===== src/rtl/lr_mem_if.sv =====
// Requester, read-data and RAM-side signals of the x/y sample memory scheduler.
interface lr_mem_if #(
    parameter int ADDR_W = 8,
    parameter int DATA_W = 20,
    parameter int LEN_W  = 9
) ();
    logic              w_req;
    logic [ADDR_W-1:0] w_base;
    logic [LEN_W-1:0]  w_len;
    logic [DATA_W-1:0] w_x;
    logic [DATA_W-1:0] w_y;
    logic              w_gnt;
    logic              w_done;

    logic              c_req;
    logic [ADDR_W-1:0] c_base;
    logic [LEN_W-1:0]  c_len;
    logic              c_gnt;
    logic              c_valid;
    logic              c_done;

    logic              e_req;
    logic [ADDR_W-1:0] e_base;
    logic [LEN_W-1:0]  e_len;
    logic              e_gnt;
    logic              e_valid;
    logic              e_done;

    logic [DATA_W-1:0] rd_x;
    logic [DATA_W-1:0] rd_y;

    logic [ADDR_W-1:0] mem_addr;
    logic              mem_we;
    logic              mem_re;
    logic [DATA_W-1:0] mem_wx;
    logic [DATA_W-1:0] mem_wy;
    logic [DATA_W-1:0] mem_rx;
    logic [DATA_W-1:0] mem_ry;

    modport slave (
        input  w_req, w_base, w_len, w_x, w_y,
        input  c_req, c_base, c_len,
        input  e_req, e_base, e_len,
        input  mem_rx, mem_ry,
        output w_gnt, w_done,
        output c_gnt, c_valid, c_done,
        output e_gnt, e_valid, e_done,
        output rd_x, rd_y,
        output mem_addr, mem_we, mem_re, mem_wx, mem_wy
    );

    modport master (
        output w_req, w_base, w_len, w_x, w_y,
        output c_req, c_base, c_len,
        output e_req, e_base, e_len,
        output mem_rx, mem_ry,
        input  w_gnt, w_done,
        input  c_gnt, c_valid, c_done,
        input  e_gnt, e_valid, e_done,
        input  rd_x, rd_y,
        input  mem_addr, mem_we, mem_re, mem_wx, mem_wy
    );
endinterface


===== src/rtl/lr_mem_scheduler.sv =====
// Burst scheduler for the shared x/y sample RAM: writer W has priority,
// readers C and E alternate round-robin; one burst owns the RAM until done.
module lr_mem_scheduler #(
    parameter int ADDR_W = 8,
    parameter int DATA_W = 20,
    parameter int LEN_W  = 9
) (
    input  logic   clk,
    input  logic   rst,
    lr_mem_if.slave bus
);
    typedef enum logic [2:0] {
        S_IDLE, S_WBURST, S_RBURST, S_DRAIN, S_DONEZ
    } state_e;

    typedef enum logic [1:0] {R_W, R_C, R_E} who_e;

    localparam logic [DATA_W-1:0] ZERO_D = '0;

    state_e            state_q, state_d;
    who_e              who_q, who_d;
    logic [ADDR_W-1:0] addr_q, addr_d;
    logic [LEN_W-1:0]  rem_q, rem_d;
    logic              rr_q, rr_d;
    logic              valid_q, valid_d;
    logic              go;
    logic              re;

    always_ff @(posedge clk) begin
        if (rst) begin
            state_q <= S_IDLE;
            who_q   <= R_C;
            addr_q  <= '0;
            rem_q   <= '0;
            rr_q    <= 1'b0;
            valid_q <= 1'b0;
        end else begin
            state_q <= state_d;
            who_q   <= who_d;
            addr_q  <= addr_d;
            rem_q   <= rem_d;
            rr_q    <= rr_d;
            valid_q <= valid_d;
        end
    end

    assign bus.mem_re = re;
    assign bus.rd_x   = bus.mem_rx;
    assign bus.rd_y   = bus.mem_ry;

    always_comb begin
        state_d      = state_q;
        who_d        = who_q;
        addr_d       = addr_q;
        rem_d        = rem_q;
        rr_d         = rr_q;
        go           = 1'b0;
        re           = 1'b0;
        bus.w_gnt    = 1'b0;
        bus.w_done   = 1'b0;
        bus.c_gnt    = 1'b0;
        bus.c_done   = 1'b0;
        bus.e_gnt    = 1'b0;
        bus.e_done   = 1'b0;
        bus.mem_addr = '0;
        bus.mem_we   = 1'b0;
        bus.mem_wx   = ZERO_D;
        bus.mem_wy   = ZERO_D;

        unique case (state_q)
            S_IDLE: begin
                // rr_q set means E is owed the next contested read grant
                if (bus.w_req) begin
                    who_d  = R_W;
                    addr_d = bus.w_base;
                    rem_d  = bus.w_len;
                    go     = 1'b1;
                end else if (bus.c_req && !(bus.e_req && rr_q)) begin
                    who_d  = R_C;
                    addr_d = bus.c_base;
                    rem_d  = bus.c_len;
                    rr_d   = 1'b1;
                    go     = 1'b1;
                end else if (bus.e_req) begin
                    who_d  = R_E;
                    addr_d = bus.e_base;
                    rem_d  = bus.e_len;
                    rr_d   = 1'b0;
                    go     = 1'b1;
                end
                if (go) begin
                    if (rem_d == '0)
                        state_d = S_DONEZ;
                    else if (who_d == R_W)
                        state_d = S_WBURST;
                    else
                        state_d = S_RBURST;
                end
            end
            S_WBURST: begin
                bus.w_gnt    = 1'b1;
                bus.mem_we   = 1'b1;
                bus.mem_addr = addr_q;
                bus.mem_wx   = bus.w_x;
                bus.mem_wy   = bus.w_y;
                addr_d       = addr_q + 1'b1;
                rem_d        = rem_q - 1'b1;
                if (rem_q == LEN_W'(1)) begin
                    bus.w_done = 1'b1;
                    state_d    = S_IDLE;
                end
            end
            S_RBURST: begin
                re           = 1'b1;
                bus.mem_addr = addr_q;
                bus.c_gnt    = (who_q == R_C);
                bus.e_gnt    = (who_q == R_E);
                addr_d       = addr_q + 1'b1;
                rem_d        = rem_q - 1'b1;
                if (rem_q == LEN_W'(1))
                    state_d = S_DRAIN;
            end
            S_DRAIN: begin
                bus.c_done = (who_q == R_C);
                bus.e_done = (who_q == R_E);
                state_d    = S_IDLE;
            end
            S_DONEZ: begin
                bus.w_done = (who_q == R_W);
                bus.c_done = (who_q == R_C);
                bus.e_done = (who_q == R_E);
                state_d    = S_IDLE;
            end
            default: state_d = S_IDLE;
        endcase

        valid_d     = re;
        bus.c_valid = valid_q && (who_q == R_C);
        bus.e_valid = valid_q && (who_q == R_E);
    end
endmodule


===== src/flat_wrapper.sv =====
// flat-port wrapper written by rule: the top's interface ports become plain ports
module lr_mem_scheduler_flat 
#(
    parameter int ADDR_W = 8,
    parameter int DATA_W = 20,
    parameter int LEN_W  = 9
)
  (clk, rst, bus_w_req, bus_w_base, bus_w_len, bus_w_x, bus_w_y, bus_c_req, bus_c_base, bus_c_len, bus_e_req, bus_e_base, bus_e_len, bus_mem_rx, bus_mem_ry, bus_w_gnt, bus_w_done, bus_c_gnt, bus_c_valid, bus_c_done, bus_e_gnt, bus_e_valid, bus_e_done, bus_rd_x, bus_rd_y, bus_mem_addr, bus_mem_we, bus_mem_re, bus_mem_wx, bus_mem_wy);
  lr_mem_if #(.ADDR_W(ADDR_W), .DATA_W(DATA_W), .LEN_W(LEN_W)) bus_i ();
  input  logic clk;
  input  logic rst;
  input wire logic [$bits(bus_i.w_req)-1:0] bus_w_req;
  input wire logic [$bits(bus_i.w_base)-1:0] bus_w_base;
  input wire logic [$bits(bus_i.w_len)-1:0] bus_w_len;
  input wire logic [$bits(bus_i.w_x)-1:0] bus_w_x;
  input wire logic [$bits(bus_i.w_y)-1:0] bus_w_y;
  input wire logic [$bits(bus_i.c_req)-1:0] bus_c_req;
  input wire logic [$bits(bus_i.c_base)-1:0] bus_c_base;
  input wire logic [$bits(bus_i.c_len)-1:0] bus_c_len;
  input wire logic [$bits(bus_i.e_req)-1:0] bus_e_req;
  input wire logic [$bits(bus_i.e_base)-1:0] bus_e_base;
  input wire logic [$bits(bus_i.e_len)-1:0] bus_e_len;
  input wire logic [$bits(bus_i.mem_rx)-1:0] bus_mem_rx;
  input wire logic [$bits(bus_i.mem_ry)-1:0] bus_mem_ry;
  output wire logic [$bits(bus_i.w_gnt)-1:0] bus_w_gnt;
  output wire logic [$bits(bus_i.w_done)-1:0] bus_w_done;
  output wire logic [$bits(bus_i.c_gnt)-1:0] bus_c_gnt;
  output wire logic [$bits(bus_i.c_valid)-1:0] bus_c_valid;
  output wire logic [$bits(bus_i.c_done)-1:0] bus_c_done;
  output wire logic [$bits(bus_i.e_gnt)-1:0] bus_e_gnt;
  output wire logic [$bits(bus_i.e_valid)-1:0] bus_e_valid;
  output wire logic [$bits(bus_i.e_done)-1:0] bus_e_done;
  output wire logic [$bits(bus_i.rd_x)-1:0] bus_rd_x;
  output wire logic [$bits(bus_i.rd_y)-1:0] bus_rd_y;
  output wire logic [$bits(bus_i.mem_addr)-1:0] bus_mem_addr;
  output wire logic [$bits(bus_i.mem_we)-1:0] bus_mem_we;
  output wire logic [$bits(bus_i.mem_re)-1:0] bus_mem_re;
  output wire logic [$bits(bus_i.mem_wx)-1:0] bus_mem_wx;
  output wire logic [$bits(bus_i.mem_wy)-1:0] bus_mem_wy;
  assign bus_i.w_req = bus_w_req;
  assign bus_i.w_base = bus_w_base;
  assign bus_i.w_len = bus_w_len;
  assign bus_i.w_x = bus_w_x;
  assign bus_i.w_y = bus_w_y;
  assign bus_i.c_req = bus_c_req;
  assign bus_i.c_base = bus_c_base;
  assign bus_i.c_len = bus_c_len;
  assign bus_i.e_req = bus_e_req;
  assign bus_i.e_base = bus_e_base;
  assign bus_i.e_len = bus_e_len;
  assign bus_i.mem_rx = bus_mem_rx;
  assign bus_i.mem_ry = bus_mem_ry;
  assign bus_w_gnt = bus_i.w_gnt;
  assign bus_w_done = bus_i.w_done;
  assign bus_c_gnt = bus_i.c_gnt;
  assign bus_c_valid = bus_i.c_valid;
  assign bus_c_done = bus_i.c_done;
  assign bus_e_gnt = bus_i.e_gnt;
  assign bus_e_valid = bus_i.e_valid;
  assign bus_e_done = bus_i.e_done;
  assign bus_rd_x = bus_i.rd_x;
  assign bus_rd_y = bus_i.rd_y;
  assign bus_mem_addr = bus_i.mem_addr;
  assign bus_mem_we = bus_i.mem_we;
  assign bus_mem_re = bus_i.mem_re;
  assign bus_mem_wx = bus_i.mem_wx;
  assign bus_mem_wy = bus_i.mem_wy;
  lr_mem_scheduler #(.ADDR_W(ADDR_W), .DATA_W(DATA_W), .LEN_W(LEN_W)) u_core (.clk(clk), .rst(rst), .bus(bus_i));
endmodule

===== config.mk =====
export PLATFORM = ihp-sg13g2
export DESIGN_NAME = lr_mem_scheduler_flat
export DESIGN_NICKNAME = d
export VERILOG_FILES = /design/src/rtl/lr_mem_if.sv /design/src/rtl/lr_mem_scheduler.sv /design/src/flat_wrapper.sv
export SDC_FILE = /design/constraint.sdc
export NUM_CORES = 1
export LEC_CHECK = 0
export BUFFER_PORTS_ARGS = -buffer_cell sg13g2_buf_2
export CAP_MARGIN = 20
export CORE_MARGIN = 22
export CORE_UTILIZATION = 46
export DETAILED_ROUTE_END_ITERATION = 6
export MAX_ROUTING_LAYER = Metal4
export PLACE_DENSITY = 0.89
export SKIP_CTS_REPAIR_TIMING = 1
export SYNTH_ARGS = -nofsm -noshare
export SYNTH_HDL_FRONTEND = slang
export SYNTH_SLANG_ARGS = --single-unit

===== constraint.sdc =====
create_clock -name clk -period 2.6 [get_ports clk]
set_input_delay 0 -clock clk [delete_from_list [all_inputs] [get_ports clk]]
set_output_delay 0 -clock clk [all_outputs]
set_load 0.1 [all_outputs]

# ---- After elaboration in Yosys (flattened, before gate mapping)
# Cells that the tools add are included.
dict set report totals {
  regBits 24
  elab_cells 72
  output_inout_bits 98
}
dict set report classes {
  add_sub_neg 2
  reduce_logical 16
  bitwise 1
  muxes 36
  eq_ne 11
}
# op count
set ops {}
lappend ops {{$mux W20} 2}
lappend ops {{$mux W9} 4}
lappend ops {{$mux W8} 4}
lappend ops {{$pmux W9 S2} 1}
lappend ops {{$pmux W8 S2} 1}
lappend ops {{$mux W1} 13}
lappend ops {{$mux W3} 4}
lappend ops {{$mux W2} 5}
lappend ops {{$eq A9 B1 Y1 const B} 1}
lappend ops {{$logic_not A9 Y1} 1}
lappend ops {{$pmux W3 S3} 1}
lappend ops {{$sub A9 B1 Y9 const B} 1}
lappend ops {{$add A8 B1 Y8 const B} 1}
lappend ops {{$eq A3 B2 Y1 const B} 2}
lappend ops {{$ne A2 B1 Y1 const B} 3}
lappend ops {{$reduce_and A3 Y1} 2}
lappend ops {{$logic_and A1 B1 Y1} 4}
lappend ops {{$logic_not A2 Y1} 2}
lappend ops {{$ne A4 B3 Y1 const B} 1}
lappend ops {{$reduce_bool A2 Y1} 2}
lappend ops {{$reduce_or A2 Y1} 2}
lappend ops {{$eq A3 B1 Y1 const B} 1}
lappend ops {{$eq A3 B3 Y1 const B} 1}
lappend ops {{$logic_not A3 Y1} 1}
lappend ops {{6 further kinds} 6}

# ---- Longest topological paths before layout
# Gate-level depths: netlist of the first run.
dict set report logic_depth {
  ltp_word 11
  ltp_mapped 7
}

# ---- Worst setup path after synthesis of the first run
# No wires, ideal clock.
dict set report synth_path {
  kind {reg2out}
  start {register u_core.state_q[2]}
  end {output port bus_mem_wy[10]}
  n_path_buf 3
  arrival_time_ns 1.403
  slack_ns 1.197
  path_stages_with_launch 7
  cell_sequence {dfrbpq_1 buf_4 nor2_1 and2_1 buf_1 buf_1 and2_1}
}
dict set report synth_between {
  elab_chain_cells 2
}
# element line
set synth_rtl {}
lappend synth_rtl {{from (decl)} lr_mem_scheduler.sv:20} ;# state_e state_q, state_d;
lappend synth_rtl {{from (signal assigned)} lr_mem_scheduler.sv:38} ;# state_q <= state_d;
lappend synth_rtl {{$eq A3 B1 Y1} lr_mem_scheduler.sv:70} ;# unique case (state_q)
lappend synth_rtl {{$mux W20} lr_mem_scheduler.sv:70}
lappend synth_rtl {{to (decl)} flat_wrapper.sv:39} ;# output wire logic [$bits(bus_i.mem_wy)-1:0] bus_mem_wy;
# Every way passes these cells.

# ---- Final worst setup path of the first run
dict set report layout_path {
  start {register u_core.state_q[0]}
  end {register u_core.addr_q[4]}
}
dict set report layout_between {
  elab_chain_cells 4
  elab_cells_between_ends 8
  cone_classes {eq/ne (3); mux (1); reduce/logical (4)}
}
# element line
set layout_rtl {}
lappend layout_rtl {{$eq A3 B1 Y1 / $eq A3 B2 Y1 (equally long branches)} lr_mem_scheduler.sv:70}
lappend layout_rtl {{$reduce_or A2 Y1 (no source line)} n/a}
lappend layout_rtl {{$reduce_bool A2 Y1 (no source line)} n/a}
lappend layout_rtl {{$reduce_and A2 Y1 (no source line)} n/a}
lappend layout_rtl {{to (signal assigned)} lr_mem_scheduler.sv:40} ;# addr_q <= addr_d;
lappend layout_rtl {{to (decl)} lr_mem_scheduler.sv:22} ;# logic [ADDR_W-1:0] addr_q, addr_d;
# Several ways; a longest one is shown, not always the timed one.
# A chain may end at the register's enable or synchronous reset.

==> results of run 1 <==
[path summary, 6_finish.rpt]
kind	slack [ns]	start	endpoint	depth (start not counted)
min reg2reg	0.33	u_core.addr_q[3]$_SDFFE_PP0P_	u_core.addr_q[3]$_SDFFE_PP0P_	2
max reg2reg	1.07	u_core.state_q[0]$_SDFFE_PP0P_	u_core.addr_q[4]$_SDFFE_PP0P_	5
min	0.00009	bus_mem_ry[12]	bus_rd_y[12]	0
max	1.07	u_core.state_q[0]$_SDFFE_PP0P_	u_core.addr_q[4]$_SDFFE_PP0P_	5
[Yosys cell counts (2+ instances only)]
cell type | number | area (µm²)
nor2b_1 | 10 | 90.7
buf_2 | 3 | 27.2
nand4_1 | 2 | 21.8
and2_1 | 52 | 472
nor4_2 | 2 | 43.5
a21oi_1 | 29 | 263
buf_1 | 58 | 421
o21ai_1 | 32 | 290
nand2b_1 | 12 | 109
mux2_1 | 21 | 381
inv_1 | 12 | 65.3
dfrbpq_1 | 24 | 1180
or2_1 | 2 | 18.1
nand3b_1 | 2 | 25.4
nor2_1 | 30 | 218
nor4_1 | 3 | 32.7
a221oi_1 | 5 | 72.6
nand3_1 | 13 | 118
and3_1 | 4 | 50.8
nand2_1 | 20 | 145
a22oi_1 | 10 | 108
nor3_1 | 14 | 127
a21o_1 | 3 | 38.1
nand2_2 | 2 | 21.8
xnor2_1 | 4 | 58.1
or3_1 | 3 | 38.1
and4_1 | 5 | 72.6
[worst register-to-register path: cells and delay by family, from the launching register on]
family	cells	stage delay, ns
XOR/XNOR	1	0.18
AND/OR/NAND/NOR	2	0.45
flip-flops	1	0.29
AO/OA/AOI/OAI	2	0.47
[power by group]
part / internal, µW / switching (µW)
sequential: 684 / 111
combinational: 473 / 1190
clock: 71.1 / 81.1
total: 1230 / 1380
[cell type report]
type                            instances  area (µm²)
Inverter                               12        65.3
Fill cell                             576        3880
Timing Repair Buffer                  180        1590
Multi-Input combinational cell        283        2860
Tie cell                               24         174
Sequential cell                        24        1180
Clock buffer                            5        72.6
[routing by layer]
layer / vias up / track usage / share of wire
Metal1: 1549 / - / -
Metal5: - / - / 0
Metal4: 0 / 0.00770 / 0.054
Metal2: 1355 / 0.220 / 0.50
Metal3: 177 / 0.137 / 0.45
[kinds of logic (layout without fill, tap and decap cells)]
kind of cell / after synthesis / after routing
xor+xnor: 4 / 4
buf+inv: 75 / 197
flops: 24 / 24
mux: 21 / 21
compound gates: 79 / 79
simple gates: 179 / 179
other cells: 1 / 24
[stage by stage]
stage | instances | hold slack [ns] | total power, µW | cell area [µm²]
2_1_floorplan | 406 | 0.162 | 2190 | 4780
3_3_place_gp | 522 | 0.000398 | 2400 | 5850
3_5_place_dp | 522 | 0.000398 | 2450 | 5850
4_1_cts | 527 | -0.0481 | 2600 | 5920
5_1_grt | 528 | 0.000581 | 2720 | 5940
6_report | 528 | 0.0000875 | 2610 | 5940
[sequential cells by signal, summed over array words and instances, names as in the netlist]
| register | flops |
|---|---|
| u_core.who_q | 2 |
| u_core.rr_q | 1 |
| u_core.rem_q | 9 |
| u_core.state_q | 3 |
| u_core.valid_q | 1 |
| u_core.addr_q | 8 |
==> impl_metrics.ini, run 1 <==
[grt]
grt_overflow_total = 0
antenna_found_initial = 0
grt_pass1_vias = 2951
grt_start_max_net_pins = 9
grt_pass1_wl_mm = 20.8
grt_use_total = 0.123

[floorplan]
fp.coreArea_um2 = 9810
die_y_um = 144
initial_utilization = 0.470
tap_cells = 0
dieArea_um2 = 20800
die_w_um = 144
io_pins = 234
num_rows = 26

[sta]
finalWorstSetupSlack_ns = 1.07
skew_ns = 0.0104
clock.fmax_ghz = 0.655
rsz0062_at_grt = false
slew_viol_final = 0
final-setup-viol-count = 0
fin_crit_sh = 0.587
setup_tns_ns = 0
relSlewSlack = 0.868
drv_fanout = 0
tightest_slew_ns = 0.331
finalCriticalPeriod_ns = 1.53
report.final.hold_viol_count = 0

[status]
status = completed

[cts]
htreeDepth = 2
clock-root-buffer = buf_4
numCtsBuffers = 5
clkLatencyLatePin_ns = 0.20
clockBufferDepth = 2
cts_tree = built
clock_sinks = 24
clk_pin_slew_worst_paths_ns = 0.04

[critical_path]
cp_data_arrival_time_ns = 1.57
crit_buf_inv = 0
critPathLaunchType = register
path_class = reg2reg
path_cells = xnor2_1 -> or2_1 -> a22oi_1 -> nand2_2 -> o21ai_1
cp_top_family = compound AO/OA/AOI/OAI gates
max_stage_delay_ns = 0.30
path_max_fanout = 8
crit_path_end_kind = register
crit_required_ns = 2.64
crit_slowest_cell = a22oi_1

[drt]
wl_metal3_mm = 6.38
viasPerCell = 5.84
detail_route.iter0.violations = 309
totalWireLength_mm = 14.3
firstDrtPassIters = 4
detail-route-antenna-nets = 0
routedWlPerCell_um = 27.1
wl_metal2_mm = 7.18
drc = 0
wl_metal4_um = 770
vias = 3081

[synthesis]
seq_area_frac_synth = 0.255
synth_compound_area_frac = 0.168
synth_flop_cell = dfrbpq_1
synthesis.area_um2 = 4610
synth-simple-area-share = 0.356
synth.mux.area_fraction = 0.0826
yosys_warnings = 1
synth_cells = 383
avgSynthCellArea_um2 = 12.0
ys_ff_latch = 24
synth_cell_type_count = 33
synth_comb_area_leader = simple AND/OR/NAND/NOR gates
synth_xor_area_frac = 0.0126

[job]
drv_cap = 0

[layout]
mostFrequentLayoutCell = buf_2
area_delta_synth_final_pct = 28.7
final_cell_mix = buf_2, and2_1, o21ai_1
antennaDiodeCount = 0
utilization = 0.605
drive_gt1_frac = 0.313
nets = 666

[pwr]
power_density_nw_per_um2 = 440
cellLeakagePower_uw = 0.270
ir_drop_v = 0.00328

[placement]
place_ws_ns = 1.15
hpwl_mm = 12.4
io_buffers = 153
place.gp.congestion = 0.821

[hold_path]
hold_path_class = in2out
Note: power is estimated with default switching activity, not from simulation.
==> run 2: changes to the inputs <==
--- a/config.mk
+++ b/config.mk
@@ -8,10 +8,10 @@
 export BUFFER_PORTS_ARGS = -buffer_cell sg13g2_buf_2
 export CAP_MARGIN = 20
 export CORE_MARGIN = 22
-export CORE_UTILIZATION = 46
+export CORE_UTILIZATION = 39
 export DETAILED_ROUTE_END_ITERATION = 6
 export MAX_ROUTING_LAYER = Metal4
-export PLACE_DENSITY = 0.89
+export PLACE_DENSITY = 0.8
 export SKIP_CTS_REPAIR_TIMING = 1
 export SYNTH_ARGS = -nofsm -noshare
 export SYNTH_HDL_FRONTEND = slang
==> constraint.sdc (replaced) <==
create_clock -name clk -period 1.25 [get_ports clk]
set_input_delay 0 -clock clk [delete_from_list [all_inputs] [get_ports clk]]
set_output_delay 0 -clock clk [all_outputs]
set_load 0.1 [all_outputs]
==> impl_metrics.ini, run 2 (synthesis gave the netlist of run 1 again) <==
[status]
status = completed

[cts]
htreeDepth = 2
numCtsBuffers = 5
cts_tree = built
clk_pin_slew_worst_paths_ns = 0.05
clock_sinks = 24
clkLatencyLatePin_ns = 0.20
clockBufferDepth = 2
clock-root-buffer = buf_4

[grt]
grt_start_max_net_pins = 9
antenna_found_initial = 0
grt_pass1_wl_mm = 22.0
grt_overflow_total = 0
grt_use_total = 0.115
grt_pass1_vias = 3126

[sta]
drv_fanout = 0
fin_crit_sh = 0.962
slew_viol_final = 0
report.final.hold_viol_count = 0
hold_ws_ns = 0.0000863
rsz0062_at_grt = true
tightest_slew_ns = 0.244
final-setup-viol-count = 0
relSlewSlack = 0.903
clock.fmax_ghz = 0.831
finalCriticalPeriod_ns = 1.20
skew_ns = 0.00536

[layout]
nets = 696
final_cells = 558
largestRegisters = u_core.rem_q: 9 flops, u_core.addr_q: 8 flops, u_core.state_q: 3 flops
drive_gt1_frac = 0.357
area_delta_synth_final_pct = 44.1
antennaDiodeCount = 0
mostFrequentLayoutCell = buf_2
top_register = u_core.rem_q
largest_register_ffs = 9
final_cell_mix = buf_2, and2_1, buf_1
post-route-cell-area_um2 = 6650

[critical_path]
crit_required_ns = 1.30
crit_path_end_kind = register
path_max_fanout = 4
critPathLaunchType = register
path_class = reg2reg
cp_data_arrival_time_ns = 1.26

[floorplan]
die_w_um = 153
tap_cells = 0
fp.coreArea_um2 = 11500
initial_utilization = 0.402
die_y_um = 153
io_pins = 234
num_rows = 28
dieArea_um2 = 23300

[pwr]
p_int_uw = 3030
combPwrFrac = 0.672
cellLeakagePower_uw = 0.353
ir_drop_v = 0.0160
power_uw = 5990
p_sw_frac = 0.494
p_clk_frac = 0.052
power.switching_uw = 2960
p_seq_frac = 0.276
power_density_nw_per_um2 = 901

[placement]
placed_cells = 540
place.gp.congestion = 0.806
io_buffers = 153
hpwl_mm = 12.9
dpl_cell_area_um2 = 6360

[job]
drv_cap = 0

[drt]
vias = 3198
drc = 0
viasPerCell = 5.73
detail-route-antenna-nets = 0
firstDrtPassIters = 4
totalWireLength_mm = 15.0
routedWlPerCell_um = 26.8
detail_route.iter0.violations = 187

[hold_path]
hold_path_class = in2out
-- run 2: cell count changes in the layout (fill, tap and decap cells not counted), moves of 10 or more --
cell	change
and2_2	+10
buf_2	-24
buf_1	+16
buf_4	+14
buf_8	+24
and2_1	-10
-- run 2: final cells by class --
type                       instances  area [µm²]
fill                             649        4830
multi-input combinational        283        2890
timing repair buffer             210        2260
sequential                        24        1190
tie                               24         174
clock buffer                       5        72.6
inverter                          12        67.1
-- run 2: final timing paths --
check                               startpoint                              to  slack, ns  cells past startpoint
setup / recovery  u_core.rem_q[2]$_SDFFE_PP0P_  u_core.state_q[1]$_SDFFE_PP0P_       0.05                      6
hold / removal                   bus_mem_ry[6]                     bus_rd_y[6]    0.00009                      0
setup reg to reg  u_core.rem_q[2]$_SDFFE_PP0P_  u_core.state_q[1]$_SDFFE_PP0P_       0.05                      6
hold reg to reg   u_core.who_q[1]$_SDFFE_PP0P_    u_core.who_q[1]$_SDFFE_PP0P_       0.33                      2
-- run 2: worst max-delay path: stages, from the launching register on --
cell and delay [ns]:
dfrbpq_2 0.20, or3_1 0.17, nor4_2 0.19, o21ai_1 0.14, buf_2 0.11, nand2b_1 0.09
a221oi_1 0.15
-- run 2: stage by stage --
step / TNS (ns) / utilization / worst slack, ns
after floorplan: 0 / - / 0.0819
after global placement: 0 / 0.554 / 0.0495
after detailed placement: 0 / 0.554 / 0.0311
after CTS: -2.24 / 0.560 / -0.160
after global routing: -0.0521 / 0.579 / -0.0260
final: 0 / 0.579 / 0.0470
-- run 2: per-layer routing --
layer | wire (µm) | global-route usage | up-vias | share of wire
Metal1 | - | - | 1609 | -
Metal2 | 7480 | 0.203 | 1454 | 0.50
Metal3 | 6770 | 0.132 | 135 | 0.45
Metal4 | 735 | 0.00430 | 0 | 0.049
Metal5 | 0 | - | - | 0
-- run 2: power groups by stage --
stage               clock [µW]  sequential [µW]  combinational, µW
CTS                        322             1640               3820
floorplan                    0             1580               3000
finish                     314             1650               4030
global placement             0             1640               3750
detailed placement           0             1650               3800
global route               344             1670               4250
==> run 3: changes to the inputs <==
--- a/config.mk
+++ b/config.mk
@@ -10,6 +10,7 @@
 export CORE_MARGIN = 22
 export CORE_UTILIZATION = 39
 export DETAILED_ROUTE_END_ITERATION = 6
+export GPL_TIMING_DRIVEN = 0
 export MAX_ROUTING_LAYER = Metal4
 export PLACE_DENSITY = 0.8
 export SKIP_CTS_REPAIR_TIMING = 1
==> impl_metrics.ini, run 3 (synthesis gave the netlist of run 1 again) <==
[drt]
drc = 0
routedWlPerCell_um = 29.9
vias = 3605
detail_route.iter0.violations = 224
detail-route-antenna-nets = 0
wl_metal3_mm = 8.61
viasPerCell = 5.59
firstDrtPassIters = 4
wl_metal2_mm = 9.94
totalWireLength_mm = 19.3
wl_metal4_um = 732

[floorplan]
num_rows = 28
io_pins = 234
die_y_um = 153
initial_utilization = 0.402
fp.coreArea_um2 = 11500
dieArea_um2 = 23300
tap_cells = 0
die_w_um = 153

[critical_path]
crit_slowest_cell = dfrbpq_2
path_cells = buf_16 -> xnor2_1 -> or2_1 -> a22oi_1 -> buf_2 -> o21ai_1 -> nand3_1 -> o21ai_1
crit_top_cell = o21ai_1
cp_top_family = simple AND/OR/NAND/NOR gates
critPathLaunchType = register
max_stage_delay_ns = 0.21
path_class = reg2reg
path_max_fanout = 6
cp_data_arrival_time_ns = 1.30
crit_buf_inv = 2
crit_path_end_kind = register
crit_required_ns = 1.31

[sta]
drv_fanout = 0
setup_tns_ns = 0
finalCriticalPeriod_ns = 1.24
clock.fmax_ghz = 0.809
final-setup-viol-count = 0
slew_viol_final = 0
report.final.hold_viol_count = 0
fin_crit_sh = 0.989
tightest_slew_ns = 0.280
relSlewSlack = 0.888
rsz0062_at_grt = true
skew_ns = 0.00762
hold_ws_ns = 0.0239

[cts]
clockBufferDepth = 2
clkLatencyLatePin_ns = 0.20
clock_sinks = 24
cts_tree = built
clock-root-buffer = buf_4
htreeDepth = 2
numCtsBuffers = 5
clk_pin_slew_worst_paths_ns = 0.05

[grt]
grt_start_max_net_pins = 9
grt_pass1_wl_mm = 24.6
grt_overflow_total = 0
antenna_found_initial = 0
grt_pass1_vias = 3291
grt_use_total = 0.131

[pwr]
power_density_nw_per_um2 = 870
power_uw = 6600
ir_drop_v = 0.0102
cellLeakagePower_uw = 0.322

[layout]
final_cells = 645
largestRegisters = u_core.rem_q: 9 flops, u_core.addr_q: 8 flops, u_core.state_q: 3 flops
n_fill_cell = 548
largest_register_ffs = 9
area_delta_synth_final_pct = 64.3
final_cell_mix = buf_2, buf_1, and2_1
antennaDiodeCount = 0
nets = 783
top_register = u_core.rem_q
drive_gt1_frac = 0.392
mostFrequentLayoutCell = buf_2

[status]
status = completed

[hold_path]
hold_path_class = in2reg

[placement]
place.gp.congestion = 0.880
hpwl_mm = 15.2
placed_cells = 618
io_buffers = 193

[job]
drv_cap = 0
## run 3: worst register-to-register path, stage delays in order (launching register included)
cell,delay [ns]
dfrbpq_2,0.21
buf_16,0.08
xnor2_1,0.15
or2_1,0.17
a22oi_1,0.14
buf_2,0.13
o21ai_1,0.05
nand3_1,0.10
o21ai_1,0.06
## run 3: final cells by class
class                   count  area, µm²  area share
plain buffers              61        504      0.0666
inverters                  12       67.1     0.00886
tie cells                  24        174      0.0230
multi-input cells         283       2930       0.386
flip-flops and latches     24       1180       0.156
clock buffers               5       72.6     0.00958
repair buffers            236       2650       0.350
## run 3: layer usage
layer	global-route usage	part of all wire	vias up
Metal1	-	-	1791
Metal2	0.230	0.52	1683
Metal3	0.156	0.45	131
Metal4	0.000783	0.038	0
Metal5	-	0	-
## run 3: path summary, 6_finish.rpt
kind | slack (ns) | startpoint | to | cells past startpoint
worst max-delay path | 0.01 | u_core.state_q[0]$_SDFFE_PP0P_ | u_core.addr_q[4]$_SDFFE_PP0P_ | 8
worst min-delay path | 0.02 | rst | u_core.who_q[1]$_SDFFE_PP0P_ | 3
worst max register to register | 0.01 | u_core.state_q[0]$_SDFFE_PP0P_ | u_core.addr_q[4]$_SDFFE_PP0P_ | 8
worst min register to register | 0.33 | u_core.addr_q[3]$_SDFFE_PP0P_ | u_core.addr_q[3]$_SDFFE_PP0P_ | 2
## run 3: metrics by stage
step	area (µm²)	util	setup slack (ns)
4_1_cts	6770	0.589	-0.325
6_report	7580	0.660	0.0143
5_1_grt	7580	0.660	-0.0477
3_3_place_gp	6560	0.571	-0.123
3_5_place_dp	6700	0.583	-0.267
2_1_floorplan	4810	-	0.0819
## run 3: power by group
part	total (µW)	switching, µW	internal [µW]
logic	4630	2960	1670
registers	1650	214	1430
clock network	319	171	148
total	6600	3350	3250
